===== config.mk =====
export PLATFORM = ihp-sg13g2
export DESIGN_NAME = imem_loader_flat
export DESIGN_NICKNAME = d
export VERILOG_FILES = /design/src/rtl/imem_loader_pkg.sv /design/src/rtl/imem_loader_if.sv /design/src/rtl/imem_word_packer.sv /design/src/rtl/imem_loader.sv /design/src/flat_wrapper.sv
export SDC_FILE = /design/constraint.sdc
export NUM_CORES = 1
export LEC_CHECK = 0
export BUFFER_PORTS_ARGS = -buffer_cell sg13g2_buf_2
export CAP_MARGIN = 30
export CORE_MARGIN = 25
export CORE_UTILIZATION = 58
export DETAILED_ROUTE_END_ITERATION = 8
export PLACE_DENSITY = 0.83
export SYNTH_ARGS = -nofsm -noshare
export SYNTH_HDL_FRONTEND = slang
export SYNTH_SLANG_ARGS = --single-unit

===== constraint.sdc =====
create_clock -name clk -period 2.7 [get_ports clk]
set_clock_uncertainty 0.05 [all_clocks]
set_input_delay 0.27 -clock clk [delete_from_list [all_inputs] [get_ports clk]]
set_output_delay 0.27 -clock clk [all_outputs]
set_load 0.01 [all_outputs]

===== src/rtl/imem_loader_pkg.sv =====
// Shared types and widths for the instruction-memory loader.
package imem_loader_pkg;

  localparam int unsigned BYTE_W    = 8;
  localparam int unsigned HDR_BYTES = 2;
  localparam int unsigned LANES     = 4;
  localparam int unsigned LANE_W    = $clog2(LANES);
  localparam int unsigned WORD_W    = LANES * BYTE_W;
  localparam int unsigned LEN_W     = HDR_BYTES * BYTE_W;
  localparam int unsigned ADDR_W    = 32;

  typedef enum logic [2:0] {
    IDLE,
    HDR0,
    HDR1,
    DATA,
    CSUM,
    DONE,
    ERR
  } state_t;

endpackage


===== src/rtl/imem_loader_if.sv =====
// Byte-stream input and RAM write port of the loader.
interface imem_loader_if;
  import imem_loader_pkg::*;

  logic                in_valid;
  logic [BYTE_W-1:0]   in_data;
  logic                in_ready;
  logic                wr_en;
  logic [ADDR_W-1:0]   wr_addr;
  logic [WORD_W-1:0]   wr_data;
  logic [LANES-1:0]    wr_strb;

  // Loader side: consumes the stream, drives the RAM write port.
  modport slave (
    input  in_valid, in_data,
    output in_ready, wr_en, wr_addr, wr_data, wr_strb
  );

  // Host/RAM side.
  modport master (
    output in_valid, in_data,
    input  in_ready, wr_en, wr_addr, wr_data, wr_strb
  );
endinterface


===== src/rtl/imem_word_packer.sv =====
// Packs bytes into little-endian words and emits one registered write per flush.
module imem_word_packer
  import imem_loader_pkg::*;
(
  input  logic              clk,
  input  logic              rst,
  input  logic              take,
  input  logic [BYTE_W-1:0] data,
  input  logic [LANE_W-1:0] lane,
  input  logic              flush,
  output logic              wr_en,
  output logic [WORD_W-1:0] wr_data,
  output logic [LANES-1:0]  wr_strb
);

  logic [WORD_W-1:0] pack_q;
  logic [LANES-1:0]  strb_q;
  logic [WORD_W-1:0] merged_data;
  logic [LANES-1:0]  merged_strb;

  // Current buffer with the incoming byte dropped into its lane.
  always_comb begin
    merged_data = pack_q;
    merged_data[int'(lane)*BYTE_W +: BYTE_W] = data;
    merged_strb = strb_q | (LANES'(1) << lane);
  end

  // Accumulate lanes; on flush publish the word and clear the buffer.
  always_ff @(posedge clk) begin
    if (rst) begin
      pack_q  <= '0;
      strb_q  <= '0;
      wr_en   <= 1'b0;
      wr_data <= '0;
      wr_strb <= '0;
    end else begin
      wr_en <= 1'b0;
      if (take) begin
        if (flush) begin
          wr_en   <= 1'b1;
          wr_data <= merged_data;
          wr_strb <= merged_strb;
          pack_q  <= '0;
          strb_q  <= '0;
        end else begin
          pack_q <= merged_data;
          strb_q <= merged_strb;
        end
      end
    end
  end

endmodule


===== src/rtl/imem_loader.sv =====
// Instruction-store loader: length-prefixed byte stream -> 32-bit RAM writes.
// Optional trailing XOR checksum byte when LOADER_CHECKSUM_EN is defined.
module imem_loader
  import imem_loader_pkg::*;
#(
  parameter int unsigned       DEPTH     = 256,
  parameter logic [ADDR_W-1:0] BASE_ADDR = 32'h0
) (
  input  logic              clk,
  input  logic              rst,
  input  logic              start,
  imem_loader_if.slave      bus,
  output logic              busy,
  output logic              done,
  output logic              err,
  output logic              cpu_hold,
  output logic [LEN_W-1:0]  bytes_loaded
);

  localparam int unsigned   CAP_BYTES = DEPTH * LANES;
  localparam logic [LEN_W:0] CAP      = (LEN_W+1)'(CAP_BYTES);

  state_t             state;
  logic [LEN_W-1:0]   len_q;
  logic               xfer;
  logic               take;
  logic               last;
  logic               flush;
  logic [LANE_W-1:0]  lane;
  logic [LEN_W-1:0]   hdr_len;
`ifdef LOADER_CHECKSUM_EN
  logic [BYTE_W-1:0]  csum_q;
`endif

  // Transfer qualifiers for the current cycle.
  always_comb begin
    xfer    = bus.in_valid && bus.in_ready;
    take    = xfer && (state == DATA);
    lane    = bytes_loaded[LANE_W-1:0];
    last    = (bytes_loaded == (len_q - LEN_W'(1)));
    flush   = (lane == LANE_W'(LANES - 1)) || last;
    hdr_len = {bus.in_data, len_q[BYTE_W-1:0]};
  end

  imem_word_packer u_packer (
    .clk     (clk),
    .rst     (rst),
    .take    (take),
    .data    (bus.in_data),
    .lane    (lane),
    .flush   (flush),
    .wr_en   (bus.wr_en),
    .wr_data (bus.wr_data),
    .wr_strb (bus.wr_strb)
  );

  // Load sequencer with registered handshake, status and address outputs.
  always_ff @(posedge clk) begin
    if (rst) begin
      state        <= IDLE;
      len_q        <= '0;
      bytes_loaded <= '0;
      bus.in_ready <= 1'b0;
      bus.wr_addr  <= '0;
      busy         <= 1'b0;
      done         <= 1'b0;
      err          <= 1'b0;
      cpu_hold     <= 1'b0;
`ifdef LOADER_CHECKSUM_EN
      csum_q       <= '0;
`endif
    end else begin
      done <= 1'b0;
      case (state)
        IDLE, DONE, ERR: begin
          if (start) begin
            state        <= HDR0;
            len_q        <= '0;
            bytes_loaded <= '0;
            bus.in_ready <= 1'b1;
            busy         <= 1'b1;
            cpu_hold     <= 1'b1;
            err          <= 1'b0;
          end
        end
        HDR0: begin
          if (xfer) begin
            len_q[BYTE_W-1:0] <= bus.in_data;
            state             <= HDR1;
`ifdef LOADER_CHECKSUM_EN
            csum_q            <= bus.in_data;
`endif
          end
        end
        HDR1: begin
          if (xfer) begin
            len_q[LEN_W-1:BYTE_W] <= bus.in_data;
`ifdef LOADER_CHECKSUM_EN
            csum_q <= csum_q ^ bus.in_data;
`endif
            if ({1'b0, hdr_len} > CAP) begin
              state        <= ERR;
              err          <= 1'b1;
              busy         <= 1'b0;
              cpu_hold     <= 1'b0;
              bus.in_ready <= 1'b0;
            end else if (hdr_len == '0) begin
`ifdef LOADER_CHECKSUM_EN
              state        <= CSUM;
`else
              state        <= DONE;
              done         <= 1'b1;
              busy         <= 1'b0;
              cpu_hold     <= 1'b0;
              bus.in_ready <= 1'b0;
`endif
            end else begin
              state <= DATA;
            end
          end
        end
        DATA: begin
          if (xfer) begin
            bytes_loaded <= bytes_loaded + LEN_W'(1);
`ifdef LOADER_CHECKSUM_EN
            csum_q <= csum_q ^ bus.in_data;
`endif
            if (flush) begin
              bus.wr_addr <= BASE_ADDR + ADDR_W'({bytes_loaded[LEN_W-1:LANE_W], LANE_W'(0)});
            end
            if (last) begin
`ifdef LOADER_CHECKSUM_EN
              state        <= CSUM;
`else
              state        <= DONE;
              done         <= 1'b1;
              busy         <= 1'b0;
              cpu_hold     <= 1'b0;
              bus.in_ready <= 1'b0;
`endif
            end
          end
        end
`ifdef LOADER_CHECKSUM_EN
        CSUM: begin
          if (xfer) begin
            busy         <= 1'b0;
            cpu_hold     <= 1'b0;
            bus.in_ready <= 1'b0;
            if ((csum_q ^ bus.in_data) == '0) begin
              state <= DONE;
              done  <= 1'b1;
            end else begin
              state <= ERR;
              err   <= 1'b1;
            end
          end
        end
`endif
        default: begin
          state        <= IDLE;
          busy         <= 1'b0;
          cpu_hold     <= 1'b0;
          bus.in_ready <= 1'b0;
        end
      endcase
    end
  end

endmodule


===== src/flat_wrapper.sv =====
// flat-port wrapper written by rule: the top's interface ports become plain ports
module imem_loader_flat import imem_loader_pkg::*;
#(
  parameter int unsigned       DEPTH     = 256,
  parameter logic [ADDR_W-1:0] BASE_ADDR = 32'h0
)
  (clk, rst, start, busy, done, err, cpu_hold, bytes_loaded, bus_in_valid, bus_in_data, bus_in_ready, bus_wr_en, bus_wr_addr, bus_wr_data, bus_wr_strb);
  imem_loader_if bus_i ();
  input  logic clk;
  input  logic rst;
  input  logic start;
  output logic busy;
  output logic done;
  output logic err;
  output logic cpu_hold;
  output logic [LEN_W-1:0] bytes_loaded;
  input wire logic [$bits(bus_i.in_valid)-1:0] bus_in_valid;
  input wire logic [$bits(bus_i.in_data)-1:0] bus_in_data;
  output wire logic [$bits(bus_i.in_ready)-1:0] bus_in_ready;
  output wire logic [$bits(bus_i.wr_en)-1:0] bus_wr_en;
  output wire logic [$bits(bus_i.wr_addr)-1:0] bus_wr_addr;
  output wire logic [$bits(bus_i.wr_data)-1:0] bus_wr_data;
  output wire logic [$bits(bus_i.wr_strb)-1:0] bus_wr_strb;
  assign bus_i.in_valid = bus_in_valid;
  assign bus_i.in_data = bus_in_data;
  assign bus_in_ready = bus_i.in_ready;
  assign bus_wr_en = bus_i.wr_en;
  assign bus_wr_addr = bus_i.wr_addr;
  assign bus_wr_data = bus_i.wr_data;
  assign bus_wr_strb = bus_i.wr_strb;
  imem_loader #(.DEPTH(DEPTH), .BASE_ADDR(BASE_ADDR)) u_core (.clk(clk), .rst(rst), .start(start), .bus(bus_i), .busy(busy), .done(done), .err(err), .cpu_hold(cpu_hold), .bytes_loaded(bytes_loaded));
endmodule

# Word level (Yosys, flattened, before mapping)
# Index checks and enable logic that the tools add are counted.
[op_classes]
n_reduce_logical = 18
add_sub_neg = 3
mux = 35
magnitude_cmp = 1
eq_ne = 14
bitwise_logic = 3
shifts = 3
[op_table]
columns = ["operator", "n"]
rows = [
  ["negation 5 -> 34 bit", 1],
  ["variable shift 8 x 34 -> 32 bit (first input constant)", 1],
  ["variable part select 8 x 34 -> 32 bit", 1],
  ["bitwise mux 32 bit", 1],
  ["two-way mux 16 bit", 2],
  ["two-way mux 32 bit", 1],
  ["case mux 16 bit (2 select lines)", 1],
  ["case mux 8 bit (2 select lines)", 2],
  ["two-way mux 3 bit", 7],
  ["adder 16 x 1 -> 16 bit (second input constant)", 1],
  ["== test 16 bit", 1],
  ["greater-than comparator 16 x 11 -> 1 bit (second input constant)", 1],
  ["zero test 16 bit", 1],
  ["subtractor 16 x 1 -> 16 bit (second input constant)", 1],
  ["two-way mux 1 bit", 15],
  ["case mux 3 bit (4 select lines)", 1],
  ["AND reduction 3 bit", 4],
  ["!= test 2 x 1 -> 1 bit (second input constant)", 5],
  ["two-way mux 8 bit", 1],
  ["== test 3 x 2 -> 1 bit (second input constant)", 2],
  ["== test 3 bit (second input constant)", 2],
  ["AND reduction 6 bit", 1],
  ["nonzero test 2 bit", 3],
  ["AND reduction 5 bit", 1],
  ["other kinds (17)", 20],
]
[totals]
elab_cells = 90
ff_bits = 125

# Logic depth before layout (Yosys ltp)
# Gate-level depths: netlist of run 1.
[depth]
word_depth = 5
depth_mapped = 13
ltp_nobuf = 8

# Cells and area by module
# A second synthesis of run 1 with hierarchy kept.
[unflattened]
hier_cells = 723
area_unflattened_um2 = 12475.5
[by_module_without_submodules]
columns = ["mod", "n_inst", "cells_per_inst", "area_each_um2", "seq_area_each_um2"]
rows = [
  ["imem_word_packer", 1, 348, 6675.2, 3576.2],
  ["imem_loader", 1, 375, 5800.4, 2547.4],
]

# Least setup slack after synthesis of run 1
# OpenSTA, ideal clock, no wires.
[synth_path]
path_kind = "register to register"
from = "register u_core.len_q[0]"
to = "register u_core.u_packer.wr_data[1]"
required_ns = 2.520
setup_time_ns = 0.130
path_slack_ns = 0.805
path_stages_with_launch = 14
arrival_time_ns = 1.715
path_cell_list = "dfrbpq_1 -> buf_4 -> or4_1 -> buf_4 -> or4_1 -> buf_4 -> o21ai_1 -> nand4_1 -> a21o_1 -> o21ai_1 -> buf_4 -> buf_8 -> a21oi_1 -> nor3_1"
[synth_between]
elab_chain_cells = 4
[synth_rtl]
columns = ["item", "line", "source"]
rows = [
  ["from (decl)", "imem_loader.sv:24", "logic [LEN_W-1:0] len_q;"],
  ["from (signal, indexed assignment)", "imem_loader.sv:88", "len_q[BYTE_W-1:0] <= bus.in_data;"],
  ["from (signal, indexed assignment)", "imem_loader.sv:97", "len_q[LEN_W-1:BYTE_W] <= bus.in_data;"],
  ["subtractor 16 x 1 -> 16 bit", "imem_loader.sv:40", "last = (bytes_loaded == (len_q - LEN_W'(1)));"],
  ["== test 16 bit", "imem_loader.sv:40", ""],
  ["logical OR 1 bit", "imem_loader.sv:41", "flush = (lane == LANE_W'(LANES - 1)) || last;"],
  ["AND reduction 2 bit (no line)", "n/a", ""],
  ["to (signal assigned)", "imem_word_packer.sv:41", "wr_data <= merged_data;"],
  ["to (decl)", "imem_word_packer.sv:12", "output logic [WORD_W-1:0] wr_data,"],
]
# No other way between the ends.
# A chain may end at the register's enable or synchronous reset.

# Final worst setup path of run 1
[layout_path]
from = "register u_core.len_q[1]"
to = "register u_core.u_packer.wr_data[17]"
# Same word-level chain as after synthesis.

==> flow_summary.toml, run 1 <==
[run_status]
outcome = "finished with violations"
violations = "max-fanout violations"

[pwr]
leakagePower_nw = 443
switching_share = 0.189
peakVddDrop_mv = 7.02
comb_power_share = 0.092
intPower_mw = 4.53
p_seq_frac = 0.466
p_total_mw = 5.58
powerDensity_nw_per_um2 = 359
clockPowerShare = 0.441
switchingPower_mw = 1.05

[cts]
cts_max_path_buffers = 3
clk_pin_slew_ns = 0.03
cts_setup_buffers = 0
cts_buffers = 49
cts_root_buf = "buf_8"
postCtsHoldBufs = 0
h-tree-depth = 5
clock-sinks = 125
cts_tree = "built"
cts_resized = 0
clock_latency_ns = 0.37

[floorplan]
die_area_sq_um = 38600
ioPinCount = 102
die_w_microns = 197
core_sq_um = 21000
n_tap_cell = 0
start_util = 0.594
die-height_microns = 197
rows = 38

[global_route]
grt_pass1_wl_mm = 42.1
grt_max_degree = 17
first_global_vias = 6194
grt-ovfl-total = 0
track_usage = 0.0945
antenna_found_initial = 0

[sta]
holdWs_ns = 0.0719
report.final.slew_viol_count = 0
min_period_over_period = 0.914
finalSetupTns_ns = 0
fmaxAchievable_mhz = 405
slew_headroom = 0.836
setup_viol = 0
min_period_ns = 2.47
tightest_slew_ns = 0.412
drv_fanout = 1
rsz0062_at_grt = "no"
hold_violations = 0

[critical_path]
worstPathMaxFanout = 8
crit_type = "reg2reg"
crit_chain = "or4_1 > or4_1 > o21ai_1 > nand4_1 > a21o_1 > o21ai_1 > buf_1 > buf_2 > a21oi_1 > nor3_1"
start_kind = "flop"
path_delay_family = "simple AND/OR/NAND/NOR gates"
r2r-start = "u_core.len_q[1]$_SDFFE_PP0P_"
regToRegSetupSlack_ns = 0.23
reg2reg_depth = 10
crit_path_max_incr_delay_ns = 0.32
path_buf_inv = 2
worstPathRequired_ns = 2.87
r2r_end = "u_core.u_packer.wr_data[17]$_SDFFE_PP0P_"
crit_slowest_cell = "or4_1"
cp-end-kind = "flop"
arrival_ns = 2.64

[worst_hold_path]
min_to = "u_core.len_q[10]$_SDFFE_PP0P_"
hp-class = "in2reg"
hold-path-cell-count = 3
min_from = "bus_in_data[2]"

[final_layout]
syn_to_final_growth_pct = 24.8
utilization = 0.741
drive_above_1_share = 0.133
nets = 1047
fillers = 909
finalNonFillerCells = 1036
layout_common_cells = "dfrbpq_1 (125), tiehi (125), buf_2 (84), buf_1 (84), nor3_1 (74)"
n_antenna_cell = 0

[logic_synthesis]
dominantRegCellSynth = "dfrbpq_1"
syn_inst = 774
yosys-top-cells-area = "dfrbpq_1 (49%), mux2_1 (6.1%), nor3_1 (5.4%), a21oi_1 (5.3%), buf_1 (4.8%)"
synth_top_area_cell = "dfrbpq_1"
avgSynthCellArea_sq_um = 16.1
synth_top_cell_area_share = 0.492
synth_seq_area_share = 0.492
synth_area_sq_um = 12400
yosysWarnings = 1
ys_types = 32
ys_seq_elements = 125

[placement]
gp_congestion = 0.522
place_inst = 984
portBuffers = 83
dp_hpwl_mm = 20.0

[route]
drt_iter0_markers = 389
first_pass_iters = 5
wl_mm = 27.0
vias_per_cell = 5.93
drc = 0
detail-route-antenna-nets = 0
num_vias = 6147
wl_per_cell_microns = 26.1

[flow_run]
maxCapViolCount = 0
-- layout make-up --
class | instances | area (sq um) | share of cell area
Inverter | 15 | 81.6 | 0.00525
Timing Repair Buffer | 168 | 1370 | 0.0883
Clock buffer | 49 | 1500 | 0.0968
Multi-Input combinational cell | 533 | 5400 | 0.348
Sequential cell | 125 | 6120 | 0.394
Tie cell | 143 | 1040 | 0.0668
Clock inverter | 3 | 16.3 | 0.00105
-- registers in the layout, summed over array words and instances (netlist names) --
name,cells
u_core.bus.in_ready,1
u_core.bus.wr_addr,14
u_core.bytes_loaded,16
u_core.done,1
u_core.err,1
u_core.len_q,16
u_core.state,3
u_core.u_packer.pack_q,32
u_core.u_packer.strb_q,4
u_core.u_packer.wr_data,32
u_core.u_packer.wr_en,1
u_core.u_packer.wr_strb,4
-- synthesized netlist by cell type (13+ instances only) --
cell type / n
and2_1: 14
a21oi_1: 73
mux2_1: 42
nor2_1: 56
nand2b_1: 20
nor3_1: 74
a22oi_1: 15
nand3_1: 49
xnor2_1: 16
nor2b_1: 13
inv_1: 15
o21ai_1: 51
dfrbpq_1: 125
nand2_1: 42
buf_1: 82
-- per-layer routing --
metal	GRT usage	vias up	wire, microns
Metal1	-	3154	-
Metal2	0.241	2769	14000
Metal3	0.146	219	11700
Metal4	0.00194	5	1270
Metal5	0	-	66
-- power by group through the flow --
stage | logic (mW) | clock network [mW] | registers (mW)
floorplan | 0.412 | 0 | 2.61
global placement | 0.496 | 0 | 2.62
detailed placement | 0.500 | 0 | 2.62
CTS | 0.504 | 2.48 | 2.60
global route | 0.566 | 2.58 | 2.61
finish | 0.517 | 2.47 | 2.60
-- worst register-to-register path, delay by kind of cell, from the launching register on --
| kind | cells | stage delay [ns] |
|---|---|---|
| AOI/OAI and AO/OA | 4 | 0.70 |
| and+or+nand+nor | 4 | 0.94 |
| buffers and inverters | 2 | 0.42 |
| DFF | 1 | 0.23 |
-- through the flow --
| stage | cell area [sq um] | setup slack (ns) |
|---|---|---|
| global placement | 14000 | 0.474 |
| floorplan | 13500 | 0.805 |
| CTS | 15500 | 0.271 |
| global route | 15500 | 0.00406 |
| detailed placement | 14000 | 0.330 |
| finish | 15500 | 0.232 |
-- cell families (layout without fill, tap and decap cells) --
logic type      count (synthesis)  after routing  synth area share
flops                         125            125             0.492
compound gates                154            154             0.120
other cells                     2            143           0.00117
xor+xnor                       26             26            0.0303
simple gates                  311            311             0.222
mux                            42             42            0.0612
buf+inv                       114            235            0.0729
-- worst max path at each step --
| stage | end | start | cells past startpoint |
|---|---|---|---|
| floorplan | u_core.u_packer.wr_data[1]$_SDFFE_PP0P_ | u_core.len_q[0]$_SDFFE_PP0P_ | 13 |
| global placement | u_core.u_packer.wr_data[16]$_SDFFE_PP0P_ | u_core.len_q[0]$_SDFFE_PP0P_ | 10 |
| detailed placement | u_core.u_packer.wr_data[17]$_SDFFE_PP0P_ | u_core.len_q[0]$_SDFFE_PP0P_ | 10 |
| CTS | u_core.u_packer.wr_data[17]$_SDFFE_PP0P_ | u_core.len_q[1]$_SDFFE_PP0P_ | 10 |
| finish | u_core.u_packer.wr_data[17]$_SDFFE_PP0P_ | u_core.len_q[1]$_SDFFE_PP0P_ | 10 |
| global route | u_core.u_packer.wr_data[17]$_SDFFE_PP0P_ | u_core.len_q[1]$_SDFFE_PP0P_ | 10 |
(Power assumes the default switching activity.)
==> inputs of run 2 (changes only) <==
REMOVE_ABC_BUFFERS = 1   (was default)
==> flow_summary.toml, run 2 (synthesis gave the netlist of run 1 again) <==
[placement]
place_ws_ns = 0.274
portBuffers = 83
dp_hpwl_mm = 20.0
gp_congestion = 0.572
placed_cell_area_sq_um = 14000

[sta]
fmaxAchievable_mhz = 407
holdWs_ns = 0.0694
hold_violations = 0
min_period_ns = 2.46
rsz0062_at_grt = "no"
min_period_over_period = 0.911
setup_viol = 0
slew_headroom = 0.819
report.final.slew_viol_count = 0
fin_ws_ns = 0.241
tightest_slew_ns = 0.454
finalSetupTns_ns = 0
drv_fanout = 1

[cts]
cts_max_path_buffers = 3
postCtsHoldBufs = 0
cts_root_buf = "buf_8"
cts_resized = 0
cts_buffers = 49
clk_pin_slew_ns = 0.02
cts_tree = "built"
h-tree-depth = 5
clock-sinks = 125
cts_setup_buffers = 0
clock_latency_ns = 0.37

[global_route]
grt_max_degree = 17
track_usage = 0.0931
use_metal4 = 0
busiest_layer = "Metal2"
gr-usage-metal3 = 0.147
antenna_found_initial = 0
grt_pass1_wl_mm = 41.9
first_global_vias = 6114
grt_use_metal2 = 0.235
grt-ovfl-total = 0

[final_layout]
layout_common_cells = "dfrbpq_1 (125), tiehi (125), buf_2 (84)"
drive_above_1_share = 0.134
n_antenna_cell = 0
nets = 1043
utilization = 0.740
fillers = 937
fin_area_sq_um = 15500
syn_to_final_growth_pct = 24.6
reg_top3 = "u_core.u_packer.pack_q: 32 flops, u_core.u_packer.wr_data: 32 flops"

[pwr]
switchingPower_mw = 1.06
powerDensity_nw_per_um2 = 360
intPower_mw = 4.53
switching_share = 0.189
comb_power_share = 0.093
leakagePower_nw = 437
clockPowerShare = 0.441
p_seq_frac = 0.466
peakVddDrop_mv = 9.14

[floorplan]
start_util = 0.594
n_tap_cell = 0
rows = 38
die_area_sq_um = 38600
ioPinCount = 102
core_sq_um = 21000
die-height_microns = 197
die_w_microns = 197

[critical_path]
cp-end-kind = "flop"
start_kind = "flop"
worstPathMaxFanout = 8
worstPathRequired_ns = 2.87
crit_slowest_cell = "or4_1"
arrival_ns = 2.63
r2r-start = "u_core.len_q[0]$_SDFFE_PP0P_"
critPathLaunch = "u_core.len_q[0]$_SDFFE_PP0P_"
crit_chain = "or4_1 > or4_1 > o21ai_1 > nand4_1 > a21o_1 > o21ai_1 > buf_1 > buf_1 > a21oi_1 > nor3_1"
crit_path_max_incr_delay_ns = 0.32
crit_type = "reg2reg"

[route]
wl_metal4_mm = 1.05
wl_mm = 26.7
first_pass_iters = 5
drc = 0
metal2_length_mm = 14.0
num_vias = 6157
metal3_length_mm = 11.7
detail-route-antenna-nets = 0
drt_iter0_markers = 446
vias_per_cell = 5.97
wl_per_cell_microns = 25.9

[run_status]
violations = "max-fanout violations"
outcome = "finished with violations"

[worst_hold_path]
hp-class = "in2reg"
min_from = "bus_in_data[7]"

[flow_run]
maxCapViolCount = 0
## run 2: per-stage QoR
step / total power, mW / instances
after global routing: 5.76 / 1032
after floorplan: 2.96 / 816
after CTS: 5.59 / 1032
final: 5.59 / 1032
after global placement: 3.12 / 980
after detailed placement: 3.13 / 980
## run 2: area by class of cell
type                            count  area [sq um]  area share
Sequential cell                   125          6120       0.395
Multi-Input combinational cell    533          5400       0.348
Clock buffer                       49          1500      0.0970
Timing Repair Buffer              164          1340      0.0866
Tie cell                          143          1040      0.0669
Inverter                           15          81.6     0.00526
Clock inverter                      3          16.3     0.00105
## run 2: power groups by stage
stage / Clock [mW] / Sequential, mW / Combinational, mW
after global placement: 0 / 2.62 / 0.495
after global routing: 2.57 / 2.61 / 0.575
final: 2.46 / 2.60 / 0.521
after detailed placement: 0 / 2.62 / 0.505
after floorplan: 0 / 2.63 / 0.326
after CTS: 2.48 / 2.60 / 0.507
## run 2: worst paths after layout
check,end,cells past startpoint,slack (ns)
max,u_core.u_packer.wr_data[15]$_SDFFE_PP0P_,10,0.24
min reg2reg,u_core.u_packer.pack_q[31]$_SDFFE_PP0P_,1,0.22
max reg2reg,u_core.u_packer.wr_data[15]$_SDFFE_PP0P_,10,0.24
min,u_core.u_packer.pack_q[15]$_SDFFE_PP0P_,3,0.07
## run 2: per-layer routing
layer,vias to the layer above,share of wire
Metal5,-,0.0010
Metal3,188,0.44
Metal1,3155,-
Metal2,2812,0.52
Metal4,2,0.039
## run 2: worst max-delay path, delay by kind of cell (launching register included)
kind	cells	cell delay, ns
buffers and inverters	2	0.44
AOI/OAI and AO/OA	4	0.59
and+or+nand+nor	4	0.99
DFF	1	0.25
==> inputs of run 3 (changes only) <==
CORE_ASPECT_RATIO = 0.7   (was default)
==> flow_summary.toml, run 3 (synthesis gave the netlist of run 1 again) <==
[cts]
h-tree-depth = 5
postCtsHoldBufs = 0
cts_resized = 0
cts_setup_buffers = 0
clock_latency_ns = 0.36
cts_root_buf = "buf_8"
clock-sinks = 125
clk_pin_slew_ns = 0.02
cts_buffers = 49
cts_tree = "built"
cts_max_path_buffers = 3

[global_route]
grt_max_degree = 17
grt_pass1_wl_mm = 42.7
antenna_found_initial = 0
track_usage = 0.0958
first_global_vias = 6218
grt-ovfl-total = 0

[route]
wl_per_cell_microns = 26.8
drt_iter0_markers = 386
wl_mm = 27.7
vias_per_cell = 5.98
num_vias = 6173
first_pass_iters = 4
drc = 0
detail-route-antenna-nets = 0

[final_layout]
n_antenna_cell = 0
finalNonFillerCells = 1033
syn_to_final_growth_pct = 24.7
fillers = 945
multi_input_area_sq_um = 5400
drive_above_1_share = 0.136
ff_latch_area_sq_um = 6120
nets = 1044
reg_top3 = "u_core.u_packer.pack_q: 32 flops, u_core.u_packer.wr_data: 32 flops"
layout_common_cells = "dfrbpq_1 (125), tiehi (125), buf_2 (86)"

[sta]
min_period_over_period = 0.883
tightest_slew_ns = 0.528
drv_fanout = 1
fmaxAchievable_mhz = 420
min_period_ns = 2.38
slew_headroom = 0.789
report.final.slew_viol_count = 0
rsz0062_at_grt = "no"
hold_violations = 0
finalSetupTns_ns = 0
fin_ws_ns = 0.317
setup_viol = 0

[placement]
dp_hpwl_mm = 20.4
portBuffers = 83
place_inst = 981
gp_congestion = 0.527
place_ws_ns = 0.414

[critical_path]
r2r-start = "u_core.len_q[0]$_SDFFE_PP0P_"
cpMostUsedCell = "or4_1"
crit_end = "u_core.u_packer.pack_q[16]$_SDFFE_PP0P_"
crit_type = "reg2reg"
crit_chain = "or4_1 > or4_1 > mux2_1 > a221oi_1 > a21oi_1 > a21oi_2 > buf_2 > buf_1 > nand3_1 > o21ai_1"
worstPathMaxFanout = 8
crit_path_max_incr_delay_ns = 0.33
path_depth = 10
path_delay_family = "simple AND/OR/NAND/NOR gates"
critPathLaunch = "u_core.len_q[0]$_SDFFE_PP0P_"
regToRegSetupSlack_ns = 0.32
crit_slowest_cell = "or4_1"
path_buf_inv = 2
start_kind = "flop"
arrival_ns = 2.56
reg2reg_depth = 10
worstPathRequired_ns = 2.88
r2r_end = "u_core.u_packer.pack_q[16]$_SDFFE_PP0P_"
cp-end-kind = "flop"

[floorplan]
ioPinCount = 102
die_area_sq_um = 38800
rows = 32
core_sq_um = 21100
start_util = 0.591
die_w_microns = 225
n_tap_cell = 0
die-height_microns = 173

[run_status]
violations = "max-fanout violations"
outcome = "finished with violations"

[pwr]
powerDensity_nw_per_um2 = 360
leakagePower_nw = 444
peakVddDrop_mv = 3.55

[flow_run]
maxCapViolCount = 0

[worst_hold_path]
hp-class = "in2reg"
==> run 3: cell types whose count changed in the layout (fill, tap and decap cells not counted), sizes merged <==
cell / previous run / this run
buf: 213 / 214
==> run 3: layout make-up <==
| cell class | instances | share of cell area |
|---|---|---|
| Clock buffer | 49 | 0.0969 |
| Clock inverter | 3 | 0.00105 |
| Inverter | 15 | 0.00526 |
| Multi-Input combinational cell | 533 | 0.348 |
| Sequential cell | 125 | 0.395 |
| Tie cell | 143 | 0.0669 |
| Timing Repair Buffer | 165 | 0.0872 |
==> run 3: worst min path at each step <==
stage | startpoint | to | slack, ns | cells past startpoint
after floorplan | u_core.u_packer.pack_q[24]$_SDFFE_PP0P_ | u_core.u_packer.pack_q[24]$_SDFFE_PP0P_ | 0.20 | 1
after global placement | u_core.u_packer.pack_q[28]$_SDFFE_PP0P_ | u_core.u_packer.pack_q[28]$_SDFFE_PP0P_ | 0.21 | 1
after detailed placement | u_core.u_packer.pack_q[26]$_SDFFE_PP0P_ | u_core.u_packer.pack_q[26]$_SDFFE_PP0P_ | 0.22 | 1
after CTS | rst | u_core.bus.wr_addr[12]$_SDFFE_PP0P_ | 0.05 | 2
after global routing | rst | u_core.bus.wr_addr[14]$_SDFFE_PP0P_ | 0.05 | 2
final | rst | u_core.bus.wr_addr[14]$_SDFFE_PP0P_ | 0.06 | 2
==> run 3: worst register-to-register path, stage delays in order (launching register included) <==
cell      delay (ns)
dfrbpq_1        0.24
or4_1           0.32
or4_1           0.33
mux2_1          0.16
a221oi_1        0.22
a21oi_1         0.13
a21oi_2         0.23
buf_2           0.18
buf_1           0.18
nand3_1         0.13
o21ai_1         0.07
==> run 3: where the power goes <==
group          switching (mW)  internal, mW
registers              0.0319          2.57
logic                   0.323         0.202
clock network           0.701          1.76
total                    1.06          4.53
==> run 3: per-layer routing <==
metal,global-route usage,wire (microns),vias up
Metal4,0.00385,1170,2
Metal5,0,20,-
Metal1,-,-,3155
Metal3,0.154,12700,208
Metal2,0.236,13900,2808
==> run 3: metrics by stage <==
stage	total power [mW]	hold WS, ns	util	instance area (sq um)
global placement	3.12	0.214	0.664	14000
CTS	5.57	0.0478	0.736	15500
global route	5.74	0.0509	0.736	15500
finish	5.58	0.0645	0.736	15500
detailed placement	3.12	0.216	0.664	14000
floorplan	2.96	0.205	-	12600
